[src/rtl/i2c_pkg.sv]
// Shared encodings for the N-byte I2C master: one-hot FSM states, quarter-phase
// indices and the effective byte-count helper.
package i2c_pkg;

    typedef enum logic [8:0] {
        StIdle    = 9'b000000001,
        StStart   = 9'b000000010,
        StAddr    = 9'b000000100,
        StAddrAck = 9'b000001000,
        StWdata   = 9'b000010000,
        StWack    = 9'b000100000,
        StRdata   = 9'b001000000,
        StMack    = 9'b010000000,
        StStop    = 9'b100000000
    } state_e;

    localparam logic [1:0] PhQ0 = 2'd0;
    localparam logic [1:0] PhQ1 = 2'd1;
    localparam logic [1:0] PhQ2 = 2'd2;
    localparam logic [1:0] PhQ3 = 2'd3;

    // Requested byte count clipped to what the payload registers can hold.
    function automatic logic [2:0] eff_count(input logic [2:0] nbytes, input int unsigned maxb);
        return (32'(nbytes) > maxb) ? 3'(maxb) : nbytes;
    endfunction

endpackage

[src/rtl/i2c_clk_gen.sv]
// Quarter-period tick generator: tick_o pulses on the last CLK of each quarter,
// phase_o is the index of the quarter currently in progress.
module i2c_clk_gen
    import i2c_pkg::*;
#(
    parameter int unsigned CLK_DIV = 4
) (
    input  logic       CLK,
    input  logic       RESET,
    input  logic       en_i,
    output logic       tick_o,
    output logic [1:0] phase_o
);

    localparam int unsigned CntW = (CLK_DIV > 1) ? $clog2(CLK_DIV) : 1;
    localparam logic [CntW-1:0] CntMax = CntW'(CLK_DIV - 1);

    logic [CntW-1:0] cnt_q, cnt_d;
    logic [1:0]      phase_q, phase_d;

    assign tick_o  = en_i && (cnt_q == CntMax);
    assign phase_o = phase_q;

    always_comb begin
        cnt_d   = cnt_q;
        phase_d = phase_q;
        if (!en_i) begin
            cnt_d   = '0;
            phase_d = PhQ0;
        end else if (tick_o) begin
            cnt_d   = '0;
            phase_d = phase_q + 2'd1;
        end else begin
            cnt_d = cnt_q + 1'b1;
        end
    end

    always_ff @(posedge CLK) begin
        if (!RESET) begin
            cnt_q   <= '0;
            phase_q <= PhQ0;
        end else begin
            cnt_q   <= cnt_d;
            phase_q <= phase_d;
        end
    end

endmodule

[src/rtl/i2c_master_nbyte.sv]
// Single-master I2C controller moving up to MAXB data bytes per transaction,
// with all bus-facing and status outputs registered.
module i2c_master_nbyte
    import i2c_pkg::*;
#(
    parameter int unsigned MAXB    = 2,
    parameter int unsigned CLK_DIV = 4
) (
    input  logic              CLK,
    input  logic              RESET,
    input  logic              START_STB,
    input  logic              RNW,
    input  logic [6:0]        I2C_ADDR,
    input  logic [2:0]        NBYTES,
    input  logic [8*MAXB-1:0] WR_DATA,
    input  logic              SDA_IN,
    output logic              SCL,
    output logic              SDA_OUT,
    output logic              SDA_OE,
    output logic [8*MAXB-1:0] RD_DATA,
    output logic              BUSY,
    output logic              DONE,
    output logic              NACK_ERR
);

    localparam int unsigned W = 8 * MAXB;

    state_e         state_q, state_d;
    logic [2:0]     bit_q, bit_d;
    logic [2:0]     rem_q, rem_d;
    logic [7:0]     sh_q, sh_d;
    logic           rnw_q, rnw_d;
    logic           ack_q, ack_d;
    logic [W-1:0]   wr_q, wr_d;
    logic [W-1:0]   rd_q, rd_d;
    logic           scl_q, scl_d;
    logic           sda_q, sda_d;
    logic           oe_q, oe_d;
    logic           busy_q, busy_d;
    logic           done_q, done_d;
    logic           nack_q, nack_d;

    logic           tick;
    logic [1:0]     phase;
    logic           bit_end, q2_start, q3_start;
    logic [2:0]     byte_idx;
    logic [7:0]     next_byte;

    i2c_clk_gen #(
        .CLK_DIV (CLK_DIV)
    ) u_clk_gen (
        .CLK     (CLK),
        .RESET   (RESET),
        .en_i    (busy_q),
        .tick_o  (tick),
        .phase_o (phase)
    );

    // Events take effect on the edge that opens the named quarter.
    assign bit_end  = tick && (phase == PhQ3);
    assign q2_start = tick && (phase == PhQ1);
    assign q3_start = tick && (phase == PhQ2);

    // rem_q counts bytes not yet started, so the next byte sits at index rem_q-1.
    assign byte_idx = rem_q - 3'd1;

    always_comb begin
        next_byte = '0;
        for (int i = 0; i < int'(MAXB); i++) begin
            if (byte_idx == 3'(i)) next_byte = wr_q[8*i +: 8];
        end
    end

    always_comb begin
        state_d = state_q;
        bit_d   = bit_q;
        rem_d   = rem_q;
        sh_d    = sh_q;
        rnw_d   = rnw_q;
        ack_d   = ack_q;
        wr_d    = wr_q;
        rd_d    = rd_q;
        scl_d   = scl_q;
        sda_d   = sda_q;
        oe_d    = oe_q;
        nack_d  = nack_q;
        done_d  = 1'b0;

        if (q2_start) scl_d = 1'b1;
        if (bit_end)  scl_d = 1'b0;

        unique case (state_q)
            StIdle: begin
                if (START_STB) begin
                    state_d = StStart;
                    rnw_d   = RNW;
                    wr_d    = WR_DATA;
                    rd_d    = '0;
                    nack_d  = 1'b0;
                    rem_d   = eff_count(NBYTES, MAXB);
                    sh_d    = {I2C_ADDR, RNW};
                    bit_d   = '0;
                end
            end
            StStart: begin
                if (q2_start) sda_d = 1'b0;
                if (bit_end) begin
                    state_d = StAddr;
                    sda_d   = sh_q[7];
                    sh_d    = {sh_q[6:0], 1'b0};
                end
            end
            StAddr, StWdata: begin
                if (bit_end) begin
                    if (bit_q == 3'd7) begin
                        state_d = (state_q == StAddr) ? StAddrAck : StWack;
                        oe_d    = 1'b0;
                        bit_d   = '0;
                        if (state_q == StWdata) rem_d = rem_q - 3'd1;
                    end else begin
                        bit_d = bit_q + 3'd1;
                        sda_d = sh_q[7];
                        sh_d  = {sh_q[6:0], 1'b0};
                    end
                end
            end
            StAddrAck, StWack: begin
                if (q2_start) ack_d = SDA_IN;
                if (bit_end) begin
                    if (ack_q || rem_q == '0) begin
                        if (ack_q) nack_d = 1'b1;
                        state_d = StStop;
                        oe_d    = 1'b1;
                        sda_d   = 1'b0;
                    end else if (rnw_q) begin
                        state_d = StRdata;
                    end else begin
                        state_d = StWdata;
                        oe_d    = 1'b1;
                        sda_d   = next_byte[7];
                        sh_d    = {next_byte[6:0], 1'b0};
                    end
                end
            end
            StRdata: begin
                if (q2_start) rd_d = {rd_q[W-2:0], SDA_IN};
                if (bit_end) begin
                    if (bit_q == 3'd7) begin
                        state_d = StMack;
                        oe_d    = 1'b1;
                        bit_d   = '0;
                        rem_d   = rem_q - 3'd1;
                        // NACK the final byte so the slave releases SDA for STOP.
                        sda_d   = (rem_q == 3'd1);
                    end else begin
                        bit_d = bit_q + 3'd1;
                    end
                end
            end
            StMack: begin
                if (bit_end) begin
                    if (rem_q != '0) begin
                        state_d = StRdata;
                        oe_d    = 1'b0;
                    end else begin
                        state_d = StStop;
                        sda_d   = 1'b0;
                    end
                end
            end
            StStop: begin
                if (q3_start) sda_d = 1'b1;
                if (bit_end) begin
                    state_d = StIdle;
                    scl_d   = 1'b1;
                    sda_d   = 1'b1;
                    oe_d    = 1'b1;
                    done_d  = 1'b1;
                end
            end
            default: state_d = StIdle;
        endcase

        busy_d = (state_d != StIdle);
    end

    always_ff @(posedge CLK) begin
        if (!RESET) begin
            state_q <= StIdle;
            bit_q   <= '0;
            rem_q   <= '0;
            sh_q    <= '0;
            rnw_q   <= 1'b0;
            ack_q   <= 1'b0;
            wr_q    <= '0;
            rd_q    <= '0;
            scl_q   <= 1'b1;
            sda_q   <= 1'b1;
            oe_q    <= 1'b1;
            busy_q  <= 1'b0;
            done_q  <= 1'b0;
            nack_q  <= 1'b0;
        end else begin
            state_q <= state_d;
            bit_q   <= bit_d;
            rem_q   <= rem_d;
            sh_q    <= sh_d;
            rnw_q   <= rnw_d;
            ack_q   <= ack_d;
            wr_q    <= wr_d;
            rd_q    <= rd_d;
            scl_q   <= scl_d;
            sda_q   <= sda_d;
            oe_q    <= oe_d;
            busy_q  <= busy_d;
            done_q  <= done_d;
            nack_q  <= nack_d;
        end
    end

    assign SCL      = scl_q;
    assign SDA_OUT  = sda_q;
    assign SDA_OE   = oe_q;
    assign RD_DATA  = rd_q;
    assign BUSY     = busy_q;
    assign DONE     = done_q;
    assign NACK_ERR = nack_q;

endmodule

[config.mk]
export PLATFORM = asap7
export DESIGN_NAME = i2c_master_nbyte
export DESIGN_NICKNAME = d
export VERILOG_FILES = /design/src/rtl/i2c_pkg.sv /design/src/rtl/i2c_clk_gen.sv /design/src/rtl/i2c_master_nbyte.sv
export SDC_FILE = /design/constraint.sdc
export NUM_CORES = 1
export LEC_CHECK = 0
export BUFFER_PORTS_ARGS = -buffer_cell BUFx4_ASAP7_75t_R
export CAP_MARGIN = 20
export CORE_UTILIZATION = 25
export CORNER = TC
export CTS_BUF_LIST = BUFx4_ASAP7_75t_R BUFx8_ASAP7_75t_R
export DETAILED_ROUTE_END_ITERATION = 10
export GPL_TIMING_DRIVEN = 0
export RECOVER_POWER = 100
export SETUP_SLACK_MARGIN = 10.0
export SLEW_MARGIN = 20
export SYNTH_ARGS = -nofsm -noshare
export SYNTH_HDL_FRONTEND = slang
export SYNTH_HIERARCHICAL = 1
export SYNTH_MINIMUM_KEEP_SIZE = 0
export SYNTH_SLANG_ARGS = --single-unit
[constraint.sdc]
# times in ps, capacitances in fF
create_clock -name CLK -period 450 [get_ports CLK]
set_clock_uncertainty 10 [all_clocks]
set_input_delay 0 -clock CLK [delete_from_list [all_inputs] [get_ports CLK]]
set_output_delay 0 -clock CLK [all_outputs]
set_load 0.5 [all_outputs]
[asap7_excerpts/config.mk]
# Some lines of asap7/config.mk
# The design's config.mk overrides what is set with ?=.
export DONT_USE_CELLS          = *x1p*_ASAP7* *xp*_ASAP7*
export DONT_USE_CELLS          += SDF* ICG*
export IO_PLACER_H             ?= M4
export IO_PLACER_V             ?= M5
export PLACE_DENSITY ?= 0.60
export MIN_ROUTING_LAYER       ?= M2
export MIN_CLK_ROUTING_LAYER   ?= M4
export MAX_ROUTING_LAYER       ?= M7
[asap7_excerpts/tech.lef]
# Some lines of asap7/lef/asap7_tech_1x_201209.lef
LAYER M1
  TYPE ROUTING ;
  DIRECTION VERTICAL ;
  PITCH 0.036 ;
  WIDTH 0.018 ;
END M1
LAYER M2
  TYPE ROUTING ;
  DIRECTION HORIZONTAL ;
  WIDTH 0.018 ;
  PITCH 0.045 0.036 ;
END M2
LAYER M3
  TYPE ROUTING ;
  DIRECTION VERTICAL ;
  PITCH 0.036 ;
  WIDTH 0.018 ;
END M3
LAYER M4
  TYPE ROUTING ;
  DIRECTION HORIZONTAL ;
  PITCH 0.048 ;
  WIDTH 0.024 ;
END M4
LAYER M5
  TYPE ROUTING ;
  DIRECTION VERTICAL ;
  PITCH 0.048 ;
  WIDTH 0.024 ;
END M5
LAYER M6
  TYPE ROUTING ;
  DIRECTION HORIZONTAL ;
  PITCH 0.064 ;
  WIDTH 0.032 ;
END M6
LAYER M7
  TYPE ROUTING ;
  DIRECTION VERTICAL ;
  PITCH 0.064 ;
  WIDTH 0.032 ;
  TYPE ROUTING ;
  DIRECTION VERTICAL ;
END M7
# Some lines of asap7/lef/asap7sc7p5t_28_R_1x_220121a.lef
SITE asap7sc7p5t
  CLASS CORE ;
  SIZE 0.054 BY 0.270 ;
END asap7sc7p5t
[asap7_excerpts/setRC.tcl]
# Some lines of asap7/setRC.tcl
# Resistance in kohm and capacitance in fF, per um of wire. Final timing uses extracted values instead.
set_layer_rc -layer M2 -resistance 4.62311E-02 -capacitance 1.84542E-01
set_layer_rc -layer M3 -resistance 3.63251E-02 -capacitance 1.53955E-01
set_layer_rc -layer M4 -resistance 2.03083E-02 -capacitance 1.89434E-01
set_layer_rc -layer M5 -resistance 1.93005E-02 -capacitance 1.71593E-01
set_layer_rc -layer M6 -resistance 1.18619E-02 -capacitance 1.76146E-01
set_layer_rc -layer M7 -resistance 1.25311E-02 -capacitance 1.47030E-01
set_wire_rc -signal -resistance 3.23151E-02 -capacitance 1.73323E-01
set_wire_rc -clock -resistance 5.13971E-02 -capacitance 1.44549E-01
[asap7_excerpts/cells.lib]
/* Parts of the Liberty data used for synthesis and timing (excerpt, values as in the source). It
   holds, for a selection of cell families, the type with the most total area after synthesis of run
   1. Some cells of the worst setup path after synthesis of run 1 are included. Some of that path's
   arcs have their delay table, in full. Units and nominal conditions, the same in each file, are
   given once. Everything else is left out. */
/* asap7/lib/NLDM/asap7sc7p5t_INVBUF_RVT_TT_nldm_220122.lib.gz */
library (asap7sc7p5t_INVBUF_RVT_TT_nldm_211120) {
  delay_model : table_lookup;
  capacitive_load_unit (1,ff);
  leakage_power_unit : "1pW";
  time_unit : "1ps";
  voltage_unit : "1V";
  input_threshold_pct_fall : 50;
  input_threshold_pct_rise : 50;
  nom_temperature : 25;
  nom_voltage : 0.7;
  output_threshold_pct_fall : 50;
  output_threshold_pct_rise : 50;
  slew_lower_threshold_pct_fall : 10;
  slew_lower_threshold_pct_rise : 10;
  slew_upper_threshold_pct_fall : 90;
  slew_upper_threshold_pct_rise : 90;
  operating_conditions (PVT_0P7V_25C) {
    process : 1;
    temperature : 25;
    voltage : 0.7;
  }
  lu_table_template (delay_template_7x7_x1) {
    variable_1 : input_net_transition;
    variable_2 : total_output_net_capacitance;
  }
  cell (BUFx2_ASAP7_75t_R) {
    area : 0.0729;
    pin (Y) {
      direction : output;
      function : "A";
      timing () {
        related_pin : "A";
        timing_sense : positive_unate;
        timing_type : combinational;
        cell_rise (delay_template_7x7_x1) {
          index_1 ("5, 10, 20, 40, 80, 160, 320");
          index_2 ("1.44, 2.88, 5.76, 11.52, 23.04, 46.08, 92.16");
          values ( \
            "17.1391, 20.4947, 26.5415, 38.1179, 60.9729, 106.576, 197.685", \
            "18.9382, 22.2233, 28.3809, 39.8884, 62.7182, 108.327, 199.436", \
            "22.2077, 25.515, 31.5351, 43.0399, 65.9169, 111.526, 202.637", \
            "27.6291, 31.04, 37.1229, 48.6769, 71.4952, 117.088, 208.215", \
            "34.9755, 38.488, 44.615, 56.2311, 79.1033, 124.755, 215.846", \
            "44.65, 48.4698, 54.6971, 66.3408, 89.2373, 135.164, 226.117", \
            "56.8816, 61.3067, 67.9985, 79.7046, 102.412, 148.057, 239.265" \
          );
        }
      }
    }
    pin (A) {
      direction : input;
      capacitance : 0.534279;
    }
  }
}
/* asap7/lib/NLDM/asap7sc7p5t_OA_RVT_TT_nldm_211120.lib.gz */
library (asap7sc7p5t_OA_RVT_TT_nldm_211120) {
  cell (OA21x2_ASAP7_75t_R) {
    area : 0.10206;
    leakage_power () {
      value : 177.822;
    }
    pin (Y) {
      direction : output;
      function : "(A1 * B) + (A2 * B)";
    }
    pin (A1) {
      direction : input;
      capacitance : 0.554684;
    }
    pin (A2) {
      direction : input;
      capacitance : 0.584891;
    }
    pin (B) {
      direction : input;
      capacitance : 0.572654;
    }
  }
}
/* asap7/lib/NLDM/asap7sc7p5t_SEQ_RVT_TT_nldm_220123.lib */
library (asap7sc7p5t_SEQ_RVT_TT_nldm_220123) {
  lu_table_template (delay_template_7x7) {
    variable_1 : input_net_transition;
    variable_2 : total_output_net_capacitance;
  }
  cell (DFFHQNx1_ASAP7_75t_R) {
    area : 0.2916;
    leakage_power () {
      value : 229.737;
    }
    pin (QN) {
      direction : output;
      function : "IQN";
      timing () {
        related_pin : "CLK";
        timing_sense : non_unate;
        timing_type : rising_edge;
        cell_rise (delay_template_7x7) {
          index_1 ("5, 10, 20, 40, 80, 160, 320");
          index_2 ("0.72, 1.44, 2.88, 5.76, 11.52, 23.04, 46.08");
          values ( \
            "46.8856, 51.7585, 59.6949, 73.0025, 96.6372, 142.289, 233.065", \
            "48.6113, 53.4897, 61.4278, 74.7336, 98.3684, 144.016, 234.801", \
            "51.8696, 56.7494, 64.6866, 77.9935, 101.628, 147.28, 238.056", \
            "57.2704, 62.1524, 70.0953, 83.3979, 107.046, 152.682, 243.462", \
            "64.7174, 69.5804, 77.5282, 90.8352, 114.478, 160.117, 250.894", \
            "74.8327, 79.7006, 87.6505, 100.964, 124.6, 170.263, 261.046", \
            "88.0252, 92.9301, 100.866, 114.184, 137.832, 183.475, 274.383" \
          );
        }
      }
    }
    pin (CLK) {
      direction : input;
      capacitance : 0.474736;
    }
    pin (D) {
      direction : input;
      capacitance : 0.558822;
    }
    ff (IQN,IQNN) {
      clocked_on : "CLK";
      next_state : "!D";
    }
  }
}
/* asap7/lib/NLDM/asap7sc7p5t_SIMPLE_RVT_TT_nldm_211120.lib.gz */
library (asap7sc7p5t_SIMPLE_RVT_TT_nldm_211120) {
  lu_table_template (delay_template_7x7_x1) {
    variable_1 : input_net_transition;
    variable_2 : total_output_net_capacitance;
  }
  cell (AND3x1_ASAP7_75t_R) {
    area : 0.08748;
    leakage_power () {
      value : 100.76;
    }
    pin (Y) {
      direction : output;
      function : "(A * B * C)";
    }
    pin (A) {
      direction : input;
      capacitance : 0.589755;
    }
    pin (B) {
      direction : input;
      capacitance : 0.553015;
    }
    pin (C) {
      direction : input;
      capacitance : 0.55229;
    }
  }
  cell (AND4x1_ASAP7_75t_R) {
    area : 0.10206;
    pin (Y) {
      direction : output;
      function : "(A * B * C * D)";
      timing () {
        related_pin : "D";
        timing_sense : positive_unate;
        timing_type : combinational;
        cell_rise (delay_template_7x7_x1) {
          index_1 ("5, 10, 20, 40, 80, 160, 320");
          index_2 ("0.72, 1.44, 2.88, 5.76, 11.52, 23.04, 46.08");
          values ( \
            "29.5886, 33.749, 40.7354, 53.0173, 76.1411, 121.677, 212.504", \
            "30.4969, 34.6569, 41.6379, 53.9234, 77.0467, 122.586, 213.414", \
            "32.0554, 36.2086, 43.1849, 55.4628, 78.6047, 124.145, 214.974", \
            "34.6562, 38.8643, 45.865, 58.1706, 81.3226, 126.866, 217.701", \
            "38.5655, 42.8539, 50.0161, 62.5208, 85.8363, 131.424, 222.226", \
            "44.3207, 48.7929, 56.1568, 68.806, 92.2608, 138.17, 229.015", \
            "52.2976, 57.1565, 64.9363, 77.9742, 101.703, 147.589, 238.849" \
          );
        }
      }
    }
    pin (A) {
      direction : input;
      capacitance : 0.59462;
    }
    pin (B) {
      direction : input;
      capacitance : 0.552521;
    }
    pin (C) {
      direction : input;
      capacitance : 0.549304;
    }
    pin (D) {
      direction : input;
      capacitance : 0.567779;
    }
  }
}
Use of the excerpt's cells after synthesis of run 1
{ "synth_cell_usage": {"columns": ["cell_type", "count", "area_um2"], "rows": [
  ["DFFHQNx1", 67, 19.537],
  ["OA21x2", 35, 3.572],
  ["AND3x1", 28, 2.449],
  ["BUFx2", 23, 1.677],
  ["AND4x1", 11, 1.123],
  ["other types (36)", 267, 26.157],
  ["total", 431, 54.515]
]} }

Slew, load and delay along the worst setup path after synthesis of run 1
Ideal clock, no wire load.
{ "synth_launch": {"path_type": "reg2reg", "launch_clock_arrival_ps": 0.0} }
{ "synth_arcs": {"columns": ["cell_type", "pins", "edges", "input_slew_ps", "load_cap_fF", "arc_delay_ps", "out_arrival_ps"], "rows": [
  ["DFFHQNx1", "CLK->QN", "rise->rise", 0.0, 4.59, 65.8, 65.8],
  ["AND4x1", "A->Y", "rise->rise", 51.1, 0.63, 36.8, 102.7],
  ["BUFx3", "A->Y", "rise->rise", 14.7, 6.41, 26.1, 128.8],
  ["AND4x1", "D->Y", "rise->rise", 22.9, 0.53, 31.4, 160.2],
  ["BUFx2", "A->Y", "rise->rise", 13.1, 5.72, 29.3, 189.4],
  ["OR2x2", "B->Y", "rise->rise", 28.7, 3.43, 29.9, 219.4],
  ["AO22x2", "B1->Y", "rise->rise", 20.1, 2.49, 27.5, 246.9],
  ["BUFx3", "A->Y", "rise->rise", 17.7, 6.76, 27.6, 274.5],
  ["OA211x2", "A1->Y", "rise->rise", 23.9, 0.56, 29.1, 303.6],
  ["AO21x1", "B->Y", "rise->rise", 10.7, 0.56, 15.0, 318.6]
]} }
{ "synth_path_end": {"arrival_time_ps": 318.6, "required_time_ps": 420.1, "path_slack_ps": 101.5} }

==> qor.txt, run 1 <==
Status - finished clean
Max Transition Viols Final - 0
Final setup slack of the worst path - 45.2 ps
Starting Density - 0.255
Die area - 281 um2
CP max stage delay - 77 ps
Element type at the critical path end - register
# diodes - 0
Pre-CTS setup slack - 75.4 ps
Top cells by area, synth - DFFHQNx1, OA21x2, OA211x2, AND3x1, NAND2x1
Main synth FF type - DFFHQNx1
Register area share after synthesis - 0.358
Total length of routed wires - 1280 um
Cells along the critical path - AND4x1 -> BUFx2 -> AND4x1 -> BUFx2 -> OR2x2 -> AO22x1 -> BUFx2 -> OA21x2 -> AOI211x1 -> BUFx2
Root Buffer - BUFx4
Fmax - 2470 MHz
Post-Syn Area per Cell - 0.126 um2
Skew-Pair Late Insertion Delay - 65 ps
Avg WL per Cell - 1.89 um
TNS Setup - 0 ps
# IOs - 53
Clock transition at path regs - 24 ps
Top cells by count, synth - DFFHQNx1, INVx1, OA21x2
Post-route ant nets - 0
GRT Total Usage - 0.0572
Hold_ws - 2.73 ps
DP HPWL - 927 um
Grt ovf - 0
Async SR Flop Fraction - 0
Synth Register Bits - 67
Synthesis-to-layout area growth - 27.3%
Final GP Congestion - 0.543
MaxCap Viol Count - 0
TritonCTS buffer count - 9
Slowest-stage cell, CP - DFFHQNx1
Vias post-DR - 4,418
FF-to-FF setup slack - 45 ps
Post-CTS sizing - 0
Hold Fails Final Rpt - 0
Synth top area share - 0.358
Slew of the pin with the lowest slew margin - 97.5 ps
Gate Count Post-Synth - 431
DRT iter0 DRCs - 90
FF/Latch Area - 19.5 um2
Max VDD drop - 0.00155 V
Die X - 16.8 um
Syn_nets - 462
Count leader, synth - DFFHQNx1
Tmin final - 405 ps
Fillers - 1,016
Routed vias/inst - 6.51
Pleak - 66.9 nW
PD cells - 5790 nW/um2
Post-synth cell types - 41
Vias in the first global route - 4,209
Crit path top cell by count - BUFx2
Synthesis Warnings - 33
Final layout net count - 597
Total core area - 214 um2
Largest net degree at the start of global routing - 14
CP Class - reg -> reg
Die height - 16.8 um
Startpoint types - register
Final setup violating endpoints - 0
RSZ-0062 raised after global routing - no
Max H-tree Level - 3
Clock sink count - 67
Synth area leader - DFFHQNx1
DRC errors left - 0
Clk buf depth - 2
Slew headroom - 0.695
TritonCTS clock tree - built
Crit path DAT - 457 ps
Port bufs - 52
First-pass GRT wire length - 2070 um
Power Total - 0.402 mW
Fin crit share - 0.900
Rows - 54
Worst hold path class - in -> reg
Share of post-route cells with drive strength above 1 - 0.480
Mapped Area - 54.5 um2
Multi-input gate area - 29.7 um2
Crit path required time - 502 ps
Critical path fanouts, max - 10
Postcts setup bufs - 0
TritonRoute pass-1 iters - 4
[layer usage]
layer / wire, um / track usage / vias up
M7: 0 / 0 / -
M4: 96 / 0.0207 / 25
M3: 621 / 0.112 / 200
M1: - / - / 1791
M6: 0 / 0 / 0
M2: 540 / 0.132 / 2402
M5: 22 / 0.0140 / 0
[area by class of cell]
| class | count | area share |
|---|---|---|
| clock inverter | 7 | 0.00925 |
| multi-input combinational | 278 | 0.429 |
| tap | 108 | 0.0454 |
| timing repair buffer | 124 | 0.152 |
| buffer | 29 | 0.0328 |
| clock buffer | 9 | 0.0132 |
| inverter | 57 | 0.0368 |
| sequential | 67 | 0.282 |
[cells in the final DEF (no fill, tap or decap), types with 2 or more instances in the layout]
cell type,Yosys,final
INVx5,0,3
AND4x1,11,11
AND2x2,17,17
NAND3x1,3,3
INVx1,55,55
INVx2,1,2
AOI22x1,2,2
OR3x1,13,13
NAND2x1,28,28
AND5x1,10,12
OAI22x1,7,7
OA21x2,35,35
AO21x1,9,9
AO221x1,2,2
OA211x2,28,28
BUFx2,23,98
NOR3x1,3,3
BUFx4,0,61
INVx4,1,2
AND3x1,28,28
XOR2x2,3,3
OAI21x1,6,6
DFFHQNx1,67,67
AOI21x1,9,9
NOR2x1,24,24
OR2x2,8,8
AO222x2,6,6
OR4x1,8,8
AO22x1,4,5
BUFx6f,2,2
[per-stage QoR]
step / area [um2] / util / cells
3_5_place_dp: 63.0 / 0.294 / 591
4_1_cts: 69.6 / 0.325 / 676
3_3_place_gp: 63.0 / 0.294 / 591
2_1_floorplan: 54.5 / - / 431
5_1_grt: 69.4 / 0.324 / 679
6_report: 69.4 / 0.324 / 679
[state kept, by name, summed over array words and instances (netlist names)]
name / count
SCL: 1
u_clk_gen/phase_o: 2
BUSY: 1
u_clk_gen/cnt_q: 2
RD_DATA: 16
NACK_ERR: 1
sh_q: 8
bit_q: 3
SDA_OE: 1
rem_q: 3
state_q: 9
ack_q: 1
SDA_OUT: 1
DONE: 1
rnw_q: 1
wr_q: 16
[where the power goes]
part	total [mW]	internal, mW	switching (mW)
combinational	0.0878	0.0462	0.0416
clock	0.118	0.0442	0.0738
sequential	0.196	0.190	0.00611
[worst paths after layout]
check,start,to,depth (start not counted)
min reg2reg,sh_q[7]$_SDFFE_PN0P_,SDA_OUT$_SDFFE_PN1P_,3
max,state_q[5]$_SDFF_PN0_,sh_q[5]$_SDFFE_PN0P_,10
max reg2reg,state_q[5]$_SDFF_PN0_,sh_q[5]$_SDFFE_PN0P_,10
min,I2C_ADDR[3],sh_q[4]$_SDFFE_PN0P_,4
[cells by family after synthesis]
family / count (synthesis) / share of synthesized area
simple gates: 161 / 0.294
flops: 67 / 0.358
xor+xnor: 4 / 0.0120
compound gates: 113 / 0.246
buf+inv: 86 / 0.0893
[worst max-delay path, delay by kind of cell, from the launching register on]
family          cells  cell delay [ps]
compound gates      3               74
buf+inv             4              129
flops               1               77
simple gates        3              107
[timing repair]
item,in CTS,in global routing
hold endpoints to repair,36,3
hold buffers,69,3
endpoints found under the setup margin,0,0
No activity file was read; power rests on OpenSTA's default activity.
==> run 2: changes to the inputs <==
Settings changed: RECOVER_POWER 100 to unset.
==> run 2 against run 1 <==
Against the previous run: global-route usage stayed put; total power is essentially flat; clock power is essentially flat; fmax rose by 6.2%; first-iteration DRC count fell by 7.8%; final area grew 0.59%; hold slack gained 0.20 ps; utilization grew 0.19 points; flip-flop and latch count unchanged; register-to-register slack improved by 23 ps; die area unchanged; largest power group unchanged; highest routed layer unchanged.
==> qor.txt, run 2 (synthesis gave the netlist of run 1 again) <==
Status - finished clean
Total length of routed wires - 1280 um
Routed vias/inst - 6.56
CP Class - reg -> reg
Synthesis-to-layout area growth - 28.0%
Slew of the pin with the lowest slew margin - 97.8 ps
Wire length on M2 - 539 um
Wire length on M4 - 99 um
TNS Setup - 0 ps
Startpoint types - register
Slew headroom - 0.694
FF/Latch Area - 19.5 um2
Worst hold path class - in -> reg
Largest net degree at the start of global routing - 14
Max Transition Viols Final - 0
Fmax - 2620 MHz
TritonRoute pass-1 iters - 3
Post-route ant nets - 0
Port bufs - 52
R2r startpoint - state_q[5]$_SDFF_PN0_
Die area - 281 um2
Multi-input gate area - 30.1 um2
Rows - 54
Max VDD drop - 0.00155 V
Crit path required time - 501 ps
Total core area - 214 um2
DRT iter0 DRCs - 83
HP Start - START_STB
Fin util - 0.326
Vias post-DR - 4,454
Commonest non-fill, non-tap cell in the layout - BUFx2
Die height - 16.8 um
Worst Setup EP - sh_q[5]$_SDFFE_PN0P_
PD cells - 5760 nW/um2
# diodes - 0
First-pass GRT wire length - 2070 um
Max H-tree Level - 3
Tmin final - 381 ps
Critical R2R Capture - sh_q[5]$_SDFFE_PN0P_
Most frequent cells in the layout - BUFx2, DFFHQNx1, BUFx4
Cells on worst reg2reg path - 10
Fillers - 1,011
Element type at the critical path end - register
GRT Total Usage - 0.0572
Worst Setup SP - state_q[5]$_SDFF_PN0_
Skew-Pair Late Insertion Delay - 65 ps
Root Buffer - BUFx4
# IOs - 53
M3 WL post-DR - 619 um
Share of post-route cells with drive strength above 1 - 0.485
FF-to-FF setup slack - 69 ps
Fin crit share - 0.847
TritonCTS clock tree - built
Postcts setup bufs - 0
DRC errors left - 0
Grt ovf - 0
RSZ-0062 raised after global routing - no
Avg WL per Cell - 1.89 um
Clock sink count - 67
MaxCap Viol Count - 0
Pre-CTS setup slack - 75.4 ps
Pleak - 67.3 nW
Hold path depth - 6
Vias in the first global route - 4,209
Final setup slack of the worst path - 68.7 ps
Die X - 16.8 um
Power Total - 0.402 mW
Clk buf depth - 2
Final Instance Count excl. Fillers - 679
Critical path fanouts, max - 10
Hold Fails Final Rpt - 0
Starting Density - 0.255
Final GP Congestion - 0.543
Crit path DAT - 433 ps
Final setup violating endpoints - 0
TritonCTS buffer count - 9
Placed insts - 591
Clock transition at path regs - 24 ps
DP HPWL - 927 um
Final layout net count - 597
## run 2: cell types whose count changed in the layout (fill, tap and decap cells not counted)
cell / before / now
AND5x1: 12 / 10
AND5x2: 1 / 3
AO22x1: 5 / 4
AO22x2: 0 / 1
BUFx2: 98 / 95
BUFx3: 1 / 4
## run 2: worst min-delay path by stage
stage	slack, ps	endpoint
after detailed placement	31	u_clk_gen/cnt_q[1]$_SDFF_PP0_
after CTS	0.1	ack_q$_SDFFE_PN0P_
after global routing	0.004	sh_q[7]$_SDFFE_PN0P_
after global placement	31	u_clk_gen/cnt_q[1]$_SDFF_PP0_
after floorplan	-7	u_clk_gen/cnt_q[0]$_SDFF_PP0_
final	3	state_q[0]$_SDFF_PN1_
## run 2: layout make-up
cell class / instances / share of cell area
well taps: 108 / 0.0451
multi-input cells: 278 / 0.431
flip-flops and latches: 67 / 0.280
inverters: 57 / 0.0366
repair buffers: 124 / 0.151
clock buffers: 9 / 0.0132
plain buffers: 29 / 0.0332
clock inverters: 7 / 0.00919
## run 2: report_power, final
part	total [mW]	switching (mW)	internal [mW]
logic	0.0882	0.0418	0.0464
registers	0.196	0.00617	0.190
clock network	0.118	0.0734	0.0442
## run 2: per-layer routing
metal	vias to the layer above	GRT usage	share of wire
M5	0	0.0140	0.017
M7	-	0	0
M2	2419	0.132	0.42
M1	1791	-	-
M4	25	0.0207	0.077
M6	0	0	0
M3	219	0.112	0.48
## run 2: worst max-delay path, stage by stage (launching register included)
cell and delay (ps):
DFFHQNx1 78, AND4x1 39, BUFx3 27, AND4x1 32, BUFx2 33, OR2x2 35, AO22x2 29, BUFx3 30
OA21x2 27, AOI211x1 10, BUFx2 23
## run 2: per-stage QoR
step / hold WS [ps] / instance area, um2
finish: 2.93 / 69.8
global route: 0.00443 / 69.8
CTS: 0.149 / 69.6
detailed placement: 31.1 / 63.0
global placement: 31.1 / 63.0
floorplan: -7.43 / 54.5
## run 2: what timing repair did
action,4_1_cts,5_1_grt
endpoints found under the setup margin,0,0
hold buffers,69,3
endpoints found under the hold margin,36,3
gates resized for setup,0,0
==> run 3: changes to the inputs <==
Clock period 450 ps to 370 ps, I/O delays scaled along.
==> run 3 against run 2 <==
Against the previous run: clock power up 21%; total power increased by 22%; cell count is 1.0% higher.
==> qor.txt, run 3 (synthesis gave the netlist of run 1 again) <==
Status - finished clean
Cells along the critical path - AND5x2 -> AND5x2 -> OR2x2 -> BUFx2 -> AO222x2 -> OR3x1 -> OA211x2
M3 WL post-DR - 627 um
Crit path required time - 420 ps
Die height - 16.8 um
Total core area - 214 um2
Vias post-DR - 4,487
Avg WL per Cell - 1.89 um
Fin crit share - 0.952
Wire length on M4 - 108 um
Final layout net count - 604
Startpoint types - register
Routed vias/inst - 6.54
TritonRoute pass-1 iters - 4
Worst Setup SP - state_q[3]$_SDFF_PN0_
Clock power frac - 0.292
Grt ovf - 0
Sequential power share - 0.487
Sw Ratio - 0.302
MaxCap Viol Count - 0
Max Transition Viols Final - 0
DRC errors left - 0
Element type at the critical path end - register
TritonCTS clock tree - built
Wire length on M2 - 539 um
# IOs - 53
GRT Total Usage - 0.0575
Final GP Congestion - 0.543
Hold Fails Final Rpt - 0
Vias in the first global route - 4,254
Cells on worst reg2reg path - 7
Tmin final - 352 ps
Pleak - 69.9 nW
Starting Density - 0.255
PD cells - 6910 nW/um2
Int Pwr - 0.342 mW
Crit path top cell by count - AND5x2
Crit path DAT - 402 ps
Max VDD drop - 0.00188 V
Post-route ant nets - 0
DRT iter0 DRCs - 107
Gate power share - 0.220
Largest net degree at the start of global routing - 14
Rows - 54
Root Buffer - BUFx4
Worst Setup EP - sh_q[7]$_SDFFE_PN0P_
Final setup violating endpoints - 0
Die X - 16.8 um
Fillers - 1,019
# diodes - 0
Critical R2R Capture - sh_q[7]$_SDFFE_PN0P_
Critical path fanouts, max - 10
Commonest non-fill, non-tap cell in the layout - BUFx2
First-pass GRT wire length - 2080 um
Slew of the pin with the lowest slew margin - 96.1 ps
Skew-Pair Late Insertion Delay - 65 ps
DP HPWL - 927 um
Max H-tree Level - 3
Clock sink count - 67
Port bufs - 52
Worst hold path class - in -> reg
RSZ-0062 raised after global routing - no
Slew headroom - 0.700
Pre-CTS setup slack - -4.62 ps
FF-to-FF setup slack - 18 ps
Most frequent cells in the layout - BUFx2, DFFHQNx1, BUFx4
Clk buf depth - 2
Die area - 281 um2
Synthesis-to-layout area growth - 29.8%
Psw - 0.148 mW
CP Class - reg -> reg
Slowest-stage cell, CP - DFFHQNx2
CP max stage delay - 77 ps
Share of post-route cells with drive strength above 1 - 0.495
TritonCTS buffer count - 9
Clock transition at path regs - 24 ps
R2r startpoint - state_q[3]$_SDFF_PN0_
Final setup slack of the worst path - 17.6 ps
TNS Setup - 0 ps
Top Metal Used - M5
Total length of routed wires - 1300 um
Fmax - 2840 MHz
run 3: cell count changes in the layout (fill, tap and decap cells not counted), sizes merged:
cell,change
NOR3,+1
BUF,+6
run 3: worst min-delay path by stage:
| stage | startpoint | cells after the start | endpoint | slack (ps) |
|---|---|---|---|---|
| after global routing | I2C_ADDR[6] | 4 | sh_q[7]$_SDFFE_PN0P_ | 0.004 |
| after CTS | SDA_IN | 4 | ack_q$_SDFFE_PN0P_ | 0.1 |
| after detailed placement | RESET | 2 | u_clk_gen/cnt_q[1]$_SDFF_PP0_ | 31 |
| after floorplan | RESET | 1 | u_clk_gen/cnt_q[0]$_SDFF_PP0_ | -7 |
| final | START_STB | 6 | state_q[0]$_SDFF_PN1_ | 3 |
| after global placement | RESET | 2 | u_clk_gen/cnt_q[1]$_SDFF_PP0_ | 31 |
run 3: cell type report:
type / instances / area [um2] / share of cell area
clock inverter: 7 / 0.642 / 0.00906
timing repair buffer: 130 / 11.2 / 0.158
inverter: 57 / 2.55 / 0.0360
tap: 108 / 3.15 / 0.0445
multi-input combinational: 279 / 30.4 / 0.429
clock buffer: 9 / 0.919 / 0.0130
sequential: 67 / 19.6 / 0.276
buffer: 29 / 2.43 / 0.0344
run 3: metrics by stage:
step	hold WS (ps)	power [mW]	cells	utilization	area [um2]
after global routing	0.00443	0.505	686	0.331	70.8
after CTS	0.149	0.489	681	0.327	70.1
after global placement	31.1	0.338	591	0.294	63.0
after detailed placement	31.1	0.339	591	0.294	63.0
final	3.15	0.489	686	0.331	70.8
after floorplan	-7.43	0.318	431	-	54.5
run 3: repair_timing:
item,4_1_cts,5_1_grt
gates resized for setup,2,7
pin swaps,0,3
setup endpoints to repair,20,20
cloned,0,1
hold endpoints to repair,36,3
hold buffers,68,3
setup buffers,6,1
run 3: power groups by stage:
stage | Combinational (mW) | Clock (mW) | Sequential (mW)
after floorplan | 0.0714 | 0 | 0.247
after global placement | 0.0902 | 0 | 0.248
after detailed placement | 0.0909 | 0 | 0.248
after CTS | 0.106 | 0.144 | 0.238
after global routing | 0.113 | 0.153 | 0.239
final | 0.108 | 0.143 | 0.238
run 3: routing by layer:
metal / GRT usage / vias up
M1: - / 1807
M2: 0.133 / 2430
M3: 0.113 / 225
M4: 0.0207 / 25
M5: 0.0140 / 0
M6: 0 / 0
M7: 0 / -
run 3: worst max-delay path, delay by kind of cell, from the launching register on:
family,cells,cell delay (ps)
flops,1,77
compound gates,2,81
simple gates,4,145
buf+inv,1,28
